$ cat src/rtl/npu_io_pkg.sv
// npu_io_pkg: config-word field positions and IEEE-754 single constants for the NPU input stage.
package npu_io_pkg;
  localparam int CFG_MODE_BIT = 15;
  localparam int CFG_SCALE_LSB = 0;
  localparam int CFG_SCALE_W = 8;
  localparam int FLT_EXP_BIAS = 127;
  localparam int FLT_MANT_W = 23;
  typedef enum logic {MODE_INT = 1'b0, MODE_FLOAT = 1'b1} mode_e;
endpackage

$ cat src/rtl/npu_sync_fifo.sv
// npu_sync_fifo: first-word-fall-through FIFO with occupancy count and full/empty flags.
module npu_sync_fifo #(
  parameter int DEPTH = 16,
  parameter int OUT_W = 16
) (
  input  logic                     CLK,
  input  logic                     npu_rst_n,
  input  logic                     push,
  input  logic [OUT_W-1:0]         din,
  input  logic                     pop,
  output logic [OUT_W-1:0]         dout,
  output logic [$clog2(DEPTH):0]   count,
  output logic                     full,
  output logic                     empty
);
  localparam int AW = $clog2(DEPTH);
  logic [OUT_W-1:0] mem [DEPTH];
  logic [AW-1:0] wp, rp;
  logic do_push, do_pop;
  assign do_pop = pop && !empty;
  assign do_push = push && (!full || do_pop);
  assign full = count == (AW+1)'(DEPTH);
  assign empty = count == '0;
  assign dout = mem[rp];
  always_ff @(posedge CLK)
    if (do_push) mem[wp] <= din;
  always_ff @(posedge CLK) begin
    if (!npu_rst_n) begin
      wp <= '0;
      rp <= '0;
      count <= '0;
    end else begin
      if (do_push) wp <= wp + 1'b1;
      if (do_pop) rp <= rp + 1'b1;
      count <= count + (AW+1)'(do_push) - (AW+1)'(do_pop);
    end
  end
endmodule

$ cat src/rtl/npu_input_stage.sv
// npu_input_stage: int/float host words to saturated fixed point, 2-stage pipeline into a FWFT FIFO.
module npu_input_stage
  import npu_io_pkg::*;
#(
  parameter int IN_W = 32,
  parameter int OUT_W = 16,
  parameter int FRAC_W = 7,
  parameter int DEPTH = 16
) (
  input  logic                     CLK,
  input  logic                     npu_rst_n,
  input  logic                     cfg_wr_en,
  input  logic [15:0]              cfg_data,
  input  logic                     sat_clr,
  input  logic                     in_valid,
  output logic                     in_ready,
  input  logic [IN_W-1:0]          in_data,
  output logic                     out_valid,
  input  logic                     out_ready,
  output logic [OUT_W-1:0]         out_data,
  output logic [$clog2(DEPTH):0]   fifo_count,
  output logic                     fifo_full,
  output logic                     fifo_empty,
  output logic                     sat_flag
);
  localparam int CW = $clog2(DEPTH) + 1;
  localparam int IW = IN_W + OUT_W + 1;
  localparam int FW = FLT_MANT_W + OUT_W + 2;
  localparam logic [OUT_W-1:0] MAXV = {1'b0, {(OUT_W-1){1'b1}}};
  localparam logic [OUT_W-1:0] MINV = {1'b1, {(OUT_W-1){1'b0}}};
  localparam logic signed [IW-1:0] IMAX = {{(IW-OUT_W){1'b0}}, MAXV};
  localparam logic signed [IW-1:0] IMIN = ~IMAX;
  localparam logic [FW-1:0] FLIM = {{(FW-OUT_W){1'b0}}, MINV};
  localparam logic signed [9:0] FOFF = 10'(FLT_EXP_BIAS + FLT_MANT_W);
  mode_e cfg_mode, s1_mode;
  logic [CFG_SCALE_W-1:0] cfg_scale, s1_scale;
  logic [IN_W-1:0] s1_data;
  logic s1_v, s2_v, s2_sat;
  logic [OUT_W-1:0] s2_data;
  logic cfg_unused;
  logic [CW:0] credit;
  logic signed [9:0] k, fs;
  logic signed [IW-1:0] iv;
  logic [FW-1:0] fm;
  logic [7:0] fe;
  logic f_neg, f_nan, f_ovf, i_hi, i_lo, csat;
  logic [OUT_W-1:0] cv, fval, ival;
  assign cfg_unused = ^cfg_data[14:8];
  // Credits count words already in flight so the FIFO can never overflow.
  assign credit = {1'b0, fifo_count} + (CW+1)'(s1_v) + (CW+1)'(s2_v);
  assign in_ready = credit < (CW+1)'(DEPTH);
  assign out_valid = !fifo_empty;
  // Shift amounts are clamped so oversize shifts saturate or zero instead of wrapping.
  always_comb begin
    k = $signed({{(10-CFG_SCALE_W){s1_scale[CFG_SCALE_W-1]}}, s1_scale}) + 10'(FRAC_W);
    iv = {{(IW-IN_W){s1_data[IN_W-1]}}, s1_data};
    iv = k[9] ? iv >>> ((-k > 10'(IN_W)) ? 10'(IN_W) : -k) : iv <<< ((k > 10'(OUT_W)) ? 10'(OUT_W) : k);
    i_hi = iv > IMAX;
    i_lo = iv < IMIN;
    ival = i_hi ? MAXV : i_lo ? MINV : iv[OUT_W-1:0];
    fe = s1_data[30:23];
    f_neg = s1_data[31];
    f_nan = fe == 8'hFF && s1_data[FLT_MANT_W-1:0] != '0;
    fs = $signed({2'b00, fe}) - FOFF + k;
    fm = {{(FW-FLT_MANT_W-1){1'b0}}, 1'b1, s1_data[FLT_MANT_W-1:0]};
    fm = fs[9] ? fm >> ((-fs > 10'sd24) ? 10'sd24 : -fs) : fm << ((fs > 10'(OUT_W)) ? 10'(OUT_W) : fs);
    f_ovf = f_neg ? fm > FLIM : fm >= FLIM;
    fval = f_neg ? -fm[OUT_W-1:0] : fm[OUT_W-1:0];
    cv = s1_mode == MODE_FLOAT ? (fe == 8'h00 ? '0 : (fe == 8'hFF || f_ovf) ? ((f_neg && !f_nan) ? MINV : MAXV) : fval) : ival;
    csat = s1_mode == MODE_FLOAT ? (fe == 8'hFF || (fe != 8'h00 && f_ovf)) : (i_hi || i_lo);
  end
  always_ff @(posedge CLK) begin
    if (!npu_rst_n) begin
      cfg_mode <= MODE_INT;
      cfg_scale <= '0;
      s1_v <= 1'b0;
      s2_v <= 1'b0;
      s2_sat <= 1'b0;
      sat_flag <= 1'b0;
    end else begin
      if (cfg_wr_en) begin
        cfg_mode <= mode_e'(cfg_data[CFG_MODE_BIT]);
        cfg_scale <= cfg_data[CFG_SCALE_LSB +: CFG_SCALE_W];
      end
      s1_v <= in_valid && in_ready;
      if (in_valid && in_ready) begin
        s1_data <= in_data;
        s1_mode <= cfg_mode;
        s1_scale <= cfg_scale;
      end
      s2_v <= s1_v;
      s2_data <= cv;
      s2_sat <= s1_v && csat;
      sat_flag <= (s2_v && s2_sat) || (sat_flag && !sat_clr);
    end
  end
  npu_sync_fifo #(.DEPTH(DEPTH), .OUT_W(OUT_W)) u_fifo (
    .CLK(CLK),
    .npu_rst_n(npu_rst_n),
    .push(s2_v),
    .din(s2_data),
    .pop(out_ready),
    .dout(out_data),
    .count(fifo_count),
    .full(fifo_full),
    .empty(fifo_empty)
  );
endmodule
$ cat config.mk
export PLATFORM = ihp-sg13g2
export DESIGN_NAME = npu_input_stage
export DESIGN_NICKNAME = d
export VERILOG_FILES = /design/src/rtl/npu_io_pkg.sv /design/src/rtl/npu_sync_fifo.sv /design/src/rtl/npu_input_stage.sv
export SDC_FILE = /design/constraint.sdc
export NUM_CORES = 1
export LEC_CHECK = 0
export BUFFER_PORTS_ARGS = -buffer_cell sg13g2_buf_2
export CAP_MARGIN = 20
export CORE_MARGIN = 20
export CORE_UTILIZATION = 50
export DETAILED_ROUTE_END_ITERATION = 10
export PLACE_DENSITY = 0.73
export SYNTH_ARGS = -nofsm -noshare
export SYNTH_HDL_FRONTEND = slang
export SYNTH_SLANG_ARGS = --single-unit
$ cat constraint.sdc
create_clock -name CLK -period 9.8 [get_ports CLK]
set_clock_uncertainty 0.15 [all_clocks]
set_input_delay 1.47 -clock CLK [delete_from_list [all_inputs] [get_ports CLK]]
set_output_delay 1.47 -clock CLK [all_outputs]
set_load 0.02 [all_outputs]
==> results.md, run 1 <==
- Run status: finished clean
- Hold Fails Final Rpt: 0
- Largest net degree at the start of global routing: 9
- Critical path depth in cells: 21
- Average cell area after synthesis: 16.8 sq um
- Critical-path maximum fanout: 8
- Crit-path cells: or3_1 -> a221oi_1 -> and2_1 -> a22oi_1 -> a22oi_1 -> o21ai_1 -> o21ai_1 -> nand4_1 -> xnor2_1 -> buf_1 -> buf_1 -> a21oi_2 -> a221oi_1 -> a22oi_1 -> a221oi_1 -> and3_2 -> and4_1 -> nand4_1 -> nand2_1 -> nand4_1 -> a22oi_1
- Drt first-iter violations: 2041
- Crit path arrival time: 5.61 ns
- Hold-fix buffers, CTS: 0
- Vias in the first global route: 22.4k
- Routed wl Metal4: 9140 um
- Total track usage: 11.4%
- Clock Tree Buf Depth: 3
- Most common cell after layout, fill and taps aside: mux2_1
- Final Wtd Congestion: 0.583
- Total power: 7.73 mW
- Grt ovf: 0
- WL final: 106000 um
- Routed len/inst: 33.7 um
- Initial antenna violation count: 0
- Skew-Pair Late Insertion Delay: 0.29 ns
- Metal2 wire length: 49600 um
- Max-fanout violation count: 0
- Worst Path Required: 9.79 ns
- Setup ws final: 4.18 ns
- RSZ-0062 raised after global routing: no
- Top FF cell, synth: dfrbpq_1
- Period minus WS final: 5.62 ns
- Cell count of the worst reg-to-reg path: 21
- Htree depth: 3
- Port Buffer Count: 72
- #FFs+latches synth: 343
- CTS tree: built
- WS Path Type: flip-flop to flip-flop
- Via density: 7.22
- Slowest CP cell: a221oi_1
- Relative slew slack: 73.9%
- Most used cell, CP: a22oi_1
- DP HPWL: 82700 um
- Seq/Total Area, Yosys: 36.4%
- Buffers & Inverters on Critical Path: 2
- Chip width: 344 um
- Synthesized cell area: 46100 sq um
- Final clock period utilization by the worst path: 57.3%
- Layout cell share with drive strength beyond 1: 4.76%
- PD cells: 153 nW/um^2
- CP delay by family, top: compound AO/OA/AOI/OAI gates
- CTS resizes: 0
- Fmax: 178 MHz
- Tapcells: 0
- LEAKAGE: 2780 nW
- Setup crit start kind: flip-flop
- Core ar.: 90600 sq um
- ANT cells: 0
- Synth warnings: 1
- Drt pass-1 iters: 5
- Setup TNS Final: 0 ns
- Layout area overhead: 9.76%
- # IOs: 80
- Initial core utilization: 50.9%
- Via count: 22.6k
- Most frequent cells in the layout: mux2_1, dfrbpq_1, tiehi
- Final nets: 3182
- Maximum VDD drop: 8.17 mV
- Sink Count: 343
- Least-Margin Pin Slew: 0.654 ns
- Netlist cell types: 38
- Post-DRT Antenna Nets: 0
- Worst reg2reg setup slack: 4.18 ns
- # rows: 79
- First-pass GRT wire length: 160000 um
- Clk pin slew, worst setup/hold paths: 0.02 ns
- Root Buffer Master: buf_16
- Setup bufs post-CTS: 0
- Setup WS pre-CTS: 4.48 ns
- TritonCTS Buffers: 52
- Final setup fails: 0
- Fin. max-slew vios: 0
- Die ar.: 118000 sq um
- # Max-Cap Violations: 0
- Worst hold path class: flip-flop to flip-flop
- DRC Markers: 0
- Critical path's largest stage delay: 0.56 ns
- Cells after Synth: 2749
- Worst hold stages: 2
- Critical Path End Type: flip-flop
- Die Y: 344 um
- DR WL Metal3: 46100 um
## logic make-up after synthesis
group,synth area share (%)
mux,24.8
buf+inv,8.19
other cells,0.0157
xor+xnor,1.82
simple gates,15.5
flops,36.4
compound gates,13.2
## cells in the mapped netlist (2+ instances only)
master,n,share of area [%]
nor3_1,51,1.0
dfrbpq_1,343,36
nand3b_1,10,0.28
or3_1,9,0.25
a21oi_2,5,0.16
nand4_1,30,0.71
or2_1,17,0.33
xnor2_1,37,1.2
nand2_2,3,0.071
a21oi_1,131,2.6
nand2b_1,28,0.55
and2_1,54,1.1
and4_1,14,0.44
a22oi_1,53,1.2
nor3_2,7,0.25
nand3_1,89,1.8
buf_2,48,0.94
nor4_1,47,1.1
inv_1,58,0.68
a221oi_1,85,2.7
xor2_1,21,0.66
a21o_1,65,1.8
buf_4,26,0.82
mux4_1,132,11
mux2_1,354,14
nand2_1,247,3.9
nor4_2,2,0.094
o21ai_1,242,4.8
and3_2,2,0.055
nor2b_1,26,0.51
buf_8,16,0.82
or4_1,4,0.13
nor2_1,171,2.7
buf_1,306,4.8
and3_1,13,0.36
## report_power, final
| group | total, mW | switching (mW) | internal (mW) |
|---|---|---|---|
| combinational | 4.20 | 2.60 | 1.60 |
| clock | 1.27 | 0.426 | 0.845 |
| sequential | 2.25 | 0.133 | 2.12 |
## layer usage
layer   global-route usage (%)  up-vias  share of wire [%]
Metal5                  0.0898        -               0.69
Metal4                    1.21       70                8.7
Metal3                    18.1     1288                 44
Metal2                    27.2    10500                 47
Metal1                       -    10700                  -
## worst reg2reg max path: stages (launching register included)
cell	delay (ns)
dfrbpq_1	0.24
or3_1	0.24
a221oi_1	0.56
and2_1	0.20
a22oi_1	0.06
a22oi_1	0.31
o21ai_1	0.19
o21ai_1	0.13
nand4_1	0.36
xnor2_1	0.30
buf_1	0.21
buf_1	0.18
a21oi_2	0.14
a221oi_1	0.44
a22oi_1	0.19
a221oi_1	0.32
and3_2	0.24
and4_1	0.23
nand4_1	0.22
nand2_1	0.23
nand4_1	0.21
a22oi_1	0.12
## area by class of cell
class | count | area, sq um
Multi-Input combinational cell | 1949 | 25500
Clock inverter | 1 | 5.44
Timing Repair Buffer | 380 | 2890
Sequential cell | 343 | 16800
Clock buffer | 57 | 2590
Inverter | 59 | 323
Fill cell | 4828 | 39900
Tie cell | 343 | 2490
## state kept, by name (all words and copies together), names as in the netlist, named ones only
name          cells
cfg_mode          1
cfg_scale         8
s1_data          32
s1_mode           1
s1_scale          8
s1_v              1
s2_data          16
s2_sat            1
s2_v              1
sat_flag          1
u_fifo.count      5
u_fifo.mem      256
u_fifo.rp         4
u_fifo.wp         4
## path summary, 6_finish.rpt
check	startpoint	endpoint
min	u_fifo.mem[0][5]	u_fifo.mem[0][5]
max	s1_scale[1]	s2_data[4]
max reg2reg	s1_scale[1]	s2_data[4]
min reg2reg	u_fifo.mem[0][5]	u_fifo.mem[0][5]
## stage by stage
stage / util, % / hold WS, ns / std cells / cell area (sq um)
floorplan: - / 0.112 / 3091 / 48600
global placement: 53.0 / 0.122 / 3074 / 48100
detailed placement: 53.0 / 0.126 / 3074 / 48100
CTS: 55.9 / 0.133 / 3132 / 50600
global route: 55.9 / 0.147 / 3132 / 50600
finish: 55.9 / 0.134 / 3132 / 50600
No activity file was read; power rests on OpenSTA's default activity.
==> run 2: changes to the inputs <==
==> constraint.sdc (replaced) <==
create_clock -name CLK -period 5.7 [get_ports CLK]
set_clock_uncertainty 0.15 [all_clocks]
set_input_delay 0.855 -clock CLK [delete_from_list [all_inputs] [get_ports CLK]]
set_output_delay 0.855 -clock CLK [all_outputs]
set_load 0.02 [all_outputs]
==> run 2 against run 1 <==
Effect of this change:
- worst setup slack worse by 3.9 ns
- worst hold slack worse by 0.0012 ns
- clock power up 73%
- register-to-register slack lost 3.9 ns
- via count shrank 0.33%
- count of clock-buffer cells in the layout stayed put
- sequential share of layout area about the same
==> results.md, run 2 (synthesized netlist as in run 1, its figures left out) <==
- Port Buffer Count: 72 (unchanged)
- Critical Path End: s2_data[4] (unchanged)
- CTS resizes: 0 (unchanged)
- # Max-Cap Violations: 0 (unchanged)
- Critical Path End Type: flip-flop (unchanged)
- Chip width: 344 um (unchanged)
- Worst Path Required: 5.70 ns (was 9.79 ns)
- Setup WS pre-CTS: 0.442 ns (was 4.48 ns)
- Vias in the first global route: 22.1k (was 22.4k)
- Total track usage: 11.5% (was 11.4%)
- ANT cells: 0 (unchanged)
- Layout area overhead: 9.89% (was 9.76%)
- Critical path depth in cells: 26 (was 21)
- Setup ws final: 0.298 ns (was 4.18 ns)
- Clock power frac: 16.5% (about the same)
- Regs by FF count: u_fifo.mem: 256 flops, s1_data: 32 flops, s2_data: 16 flops (unchanged)
- LEAKAGE: 2780 nW (about the same)
- Final Wtd Congestion: 0.589 (was 0.583)
- NetSw: 5.47 mW (was 3.16 mW)
- Drt first-iter violations: 2066 (was 2041)
- Hold Fails Final Rpt: 0 (unchanged)
- Routed wl Metal4: 8990 um (was 9140 um)
- Crit path arrival time: 5.40 ns (was 5.61 ns)
- Most used cell, CP: buf_1 (was a22oi_1)
- Die Y: 344 um (unchanged)
- Largest Register: u_fifo.mem (unchanged)
- Skew-Pair Late Insertion Delay: 0.29 ns (about the same)
- Post-DRT Antenna Nets: 0 (unchanged)
- Fin util: 56.0% (was 55.9%)
- Htree depth: 3 (unchanged)
- Worst r2r dst: s2_data[4] (unchanged)
- Initial core utilization: 50.9% (unchanged)
- CP delay by family, top: simple AND/OR/NAND/NOR gates (was compound AO/OA/AOI/OAI gates)
- Placed Cells: 3078 (was 3074)
- WL final: 106000 um (about the same)
- Period minus WS final: 5.40 ns (was 5.62 ns)
- Setup crit start kind: flip-flop (unchanged)
- Layout cell share with drive strength beyond 1: 4.84% (was 4.76%)
- Tapcells: 0 (unchanged)
- CTS tree: built (unchanged)
- Largest net degree at the start of global routing: 9 (unchanged)
- Run status: finished clean (unchanged)
- Die ar.: 118000 sq um (unchanged)
- Max-fanout violation count: 0 (unchanged)
- Fin. max-slew vios: 0 (unchanged)
- Drt pass-1 iters: 6 (was 5)
- Final nets: 3189 (was 3182)
- Grt ovf: 0 (unchanged)
- Fmax: 185 MHz (was 178 MHz)
- Setup TNS Final: 0 ns (unchanged)
- Metal2 wire length: 49700 um (was 49600 um)
- Routed len/inst: 33.8 um (was 33.7 um)
- Sink Count: 343 (unchanged)
- Initial antenna violation count: 0 (unchanged)
- RSZ-0062 raised after global routing: no (unchanged)
- Most common cell after layout, fill and taps aside: mux2_1 (unchanged)
- Via density: 7.18 (was 7.22)
- TritonCTS Buffers: 52 (unchanged)
- Maximum VDD drop: 5.55 mV (was 8.17 mV)
- Root Buffer Master: buf_16 (unchanged)
- DP HPWL: 83600 um (was 82700 um)
- Critical path's largest stage delay: 0.35 ns (was 0.56 ns)
- Critical-path maximum fanout: 8 (unchanged)
- Final clock period utilization by the worst path: 94.8% (was 57.3%)
- Relative slew slack: 61.7% (was 73.9%)
- Least-Margin Pin Slew: 0.961 ns (was 0.654 ns)
- Buffers & Inverters on Critical Path: 7 (was 2)
- Clock Tree Buf Depth: 3 (unchanged)
- Clk pin slew, worst setup/hold paths: 0.03 ns (was 0.02 ns)
- Cell count of the worst reg-to-reg path: 26 (was 21)
- Max FFs per register: 256 (unchanged)
- First-pass GRT wire length: 160000 um (about the same)
- Via count: 22.5k (was 22.6k)
- Final setup fails: 0 (unchanged)
- Sw Ratio: 41.0% (was 40.9%)
- Most frequent cells in the layout: mux2_1, dfrbpq_1, tiehi (unchanged)
- Core ar.: 90600 sq um (unchanged)
- Worst reg2reg setup slack: 0.30 ns (was 4.18 ns)
- Fin cells: 3139 (was 3132)
- Worst r2r src: s1_data[25] (was s1_scale[1])
- Cell-internal power: 7.86 mW (was 4.57 mW)
- # IOs: 80 (unchanged)
- DR WL Metal3: 46600 um (was 46100 um)
- PD cells: 263 nW/um^2 (was 153 nW/um^2)
- Worst hold path class: flip-flop to flip-flop (unchanged)
- Sequential share of power: 28.9% (was 29.1%)
- Worst hold slack: 0.133 ns (was 0.134 ns)
- # rows: 79 (unchanged)
- WS Path Type: flip-flop to flip-flop (unchanged)
- Gate power share: 54.5% (was 54.4%)
- Slowest CP cell: a221oi_1 (unchanged)
- Crit. Startpoint: s1_data[25] (was s1_scale[1])
- DRC Markers: 0 (unchanged)
==> run 2: changes by cell type in the layout (fill, tap and decap cells not counted), sizes merged <==
cell	before	now
buf	437	444
==> run 2: worst min path at each step <==
| stage | from | endpoint | slack (ns) | cells past startpoint |
|---|---|---|---|---|
| floorplan | u_fifo.mem[12][10] | u_fifo.mem[12][10] | 0.11 | 2 |
| global placement | u_fifo.mem[12][4] | u_fifo.mem[12][4] | 0.12 | 2 |
| detailed placement | u_fifo.mem[4][9] | u_fifo.mem[4][9] | 0.13 | 2 |
| CTS | u_fifo.mem[4][9] | u_fifo.mem[4][9] | 0.13 | 2 |
| global route | u_fifo.mem[8][4] | u_fifo.mem[8][4] | 0.14 | 2 |
| finish | u_fifo.mem[8][4] | u_fifo.mem[8][4] | 0.13 | 2 |
==> run 2: power groups by stage <==
| stage | Combinational, mW | Sequential, mW | Clock [mW] |
|---|---|---|---|
| floorplan | 5.82 | 3.72 | 0 |
| global placement | 6.84 | 3.87 | 0 |
| detailed placement | 6.98 | 3.88 | 0 |
| CTS | 7.02 | 3.86 | 2.22 |
| global route | 7.76 | 3.89 | 2.31 |
| finish | 7.28 | 3.86 | 2.20 |
==> run 2: per-layer routing <==
layer,GRT usage (%),share of wire [%]
Metal5,0.0956,0.88
Metal4,1.11,8.5
Metal3,18.0,44
Metal2,27.7,47
==> run 2: area by class of cell <==
cell class	count	area [sq um]
inverter	59	323
tie	343	2490
multi-input combinational	1949	25500
sequential	343	16800
clock buffer	57	2590
fill	4801	39900
clock inverter	1	5.44
timing repair buffer	387	2940
==> run 2: through the flow <==
stage / cell area, sq um / power, mW
6_report: 50700 / 13.3
5_1_grt: 50700 / 14.0
4_1_cts: 50700 / 13.1
3_5_place_dp: 48100 / 10.9
3_3_place_gp: 48100 / 10.7
2_1_floorplan: 48600 / 9.54
==> run 2: repair_timing <==
item	in CTS	in global routing
endpoints found under the setup margin	0	5
hold buffers	0	0
setup buffers	0	3
==> run 2: worst min-delay path, cell delays in order (launching register included) <==
cell	delay, ns
dfrbpq_1	0.17
nand2_1	0.04
o21ai_1	0.04
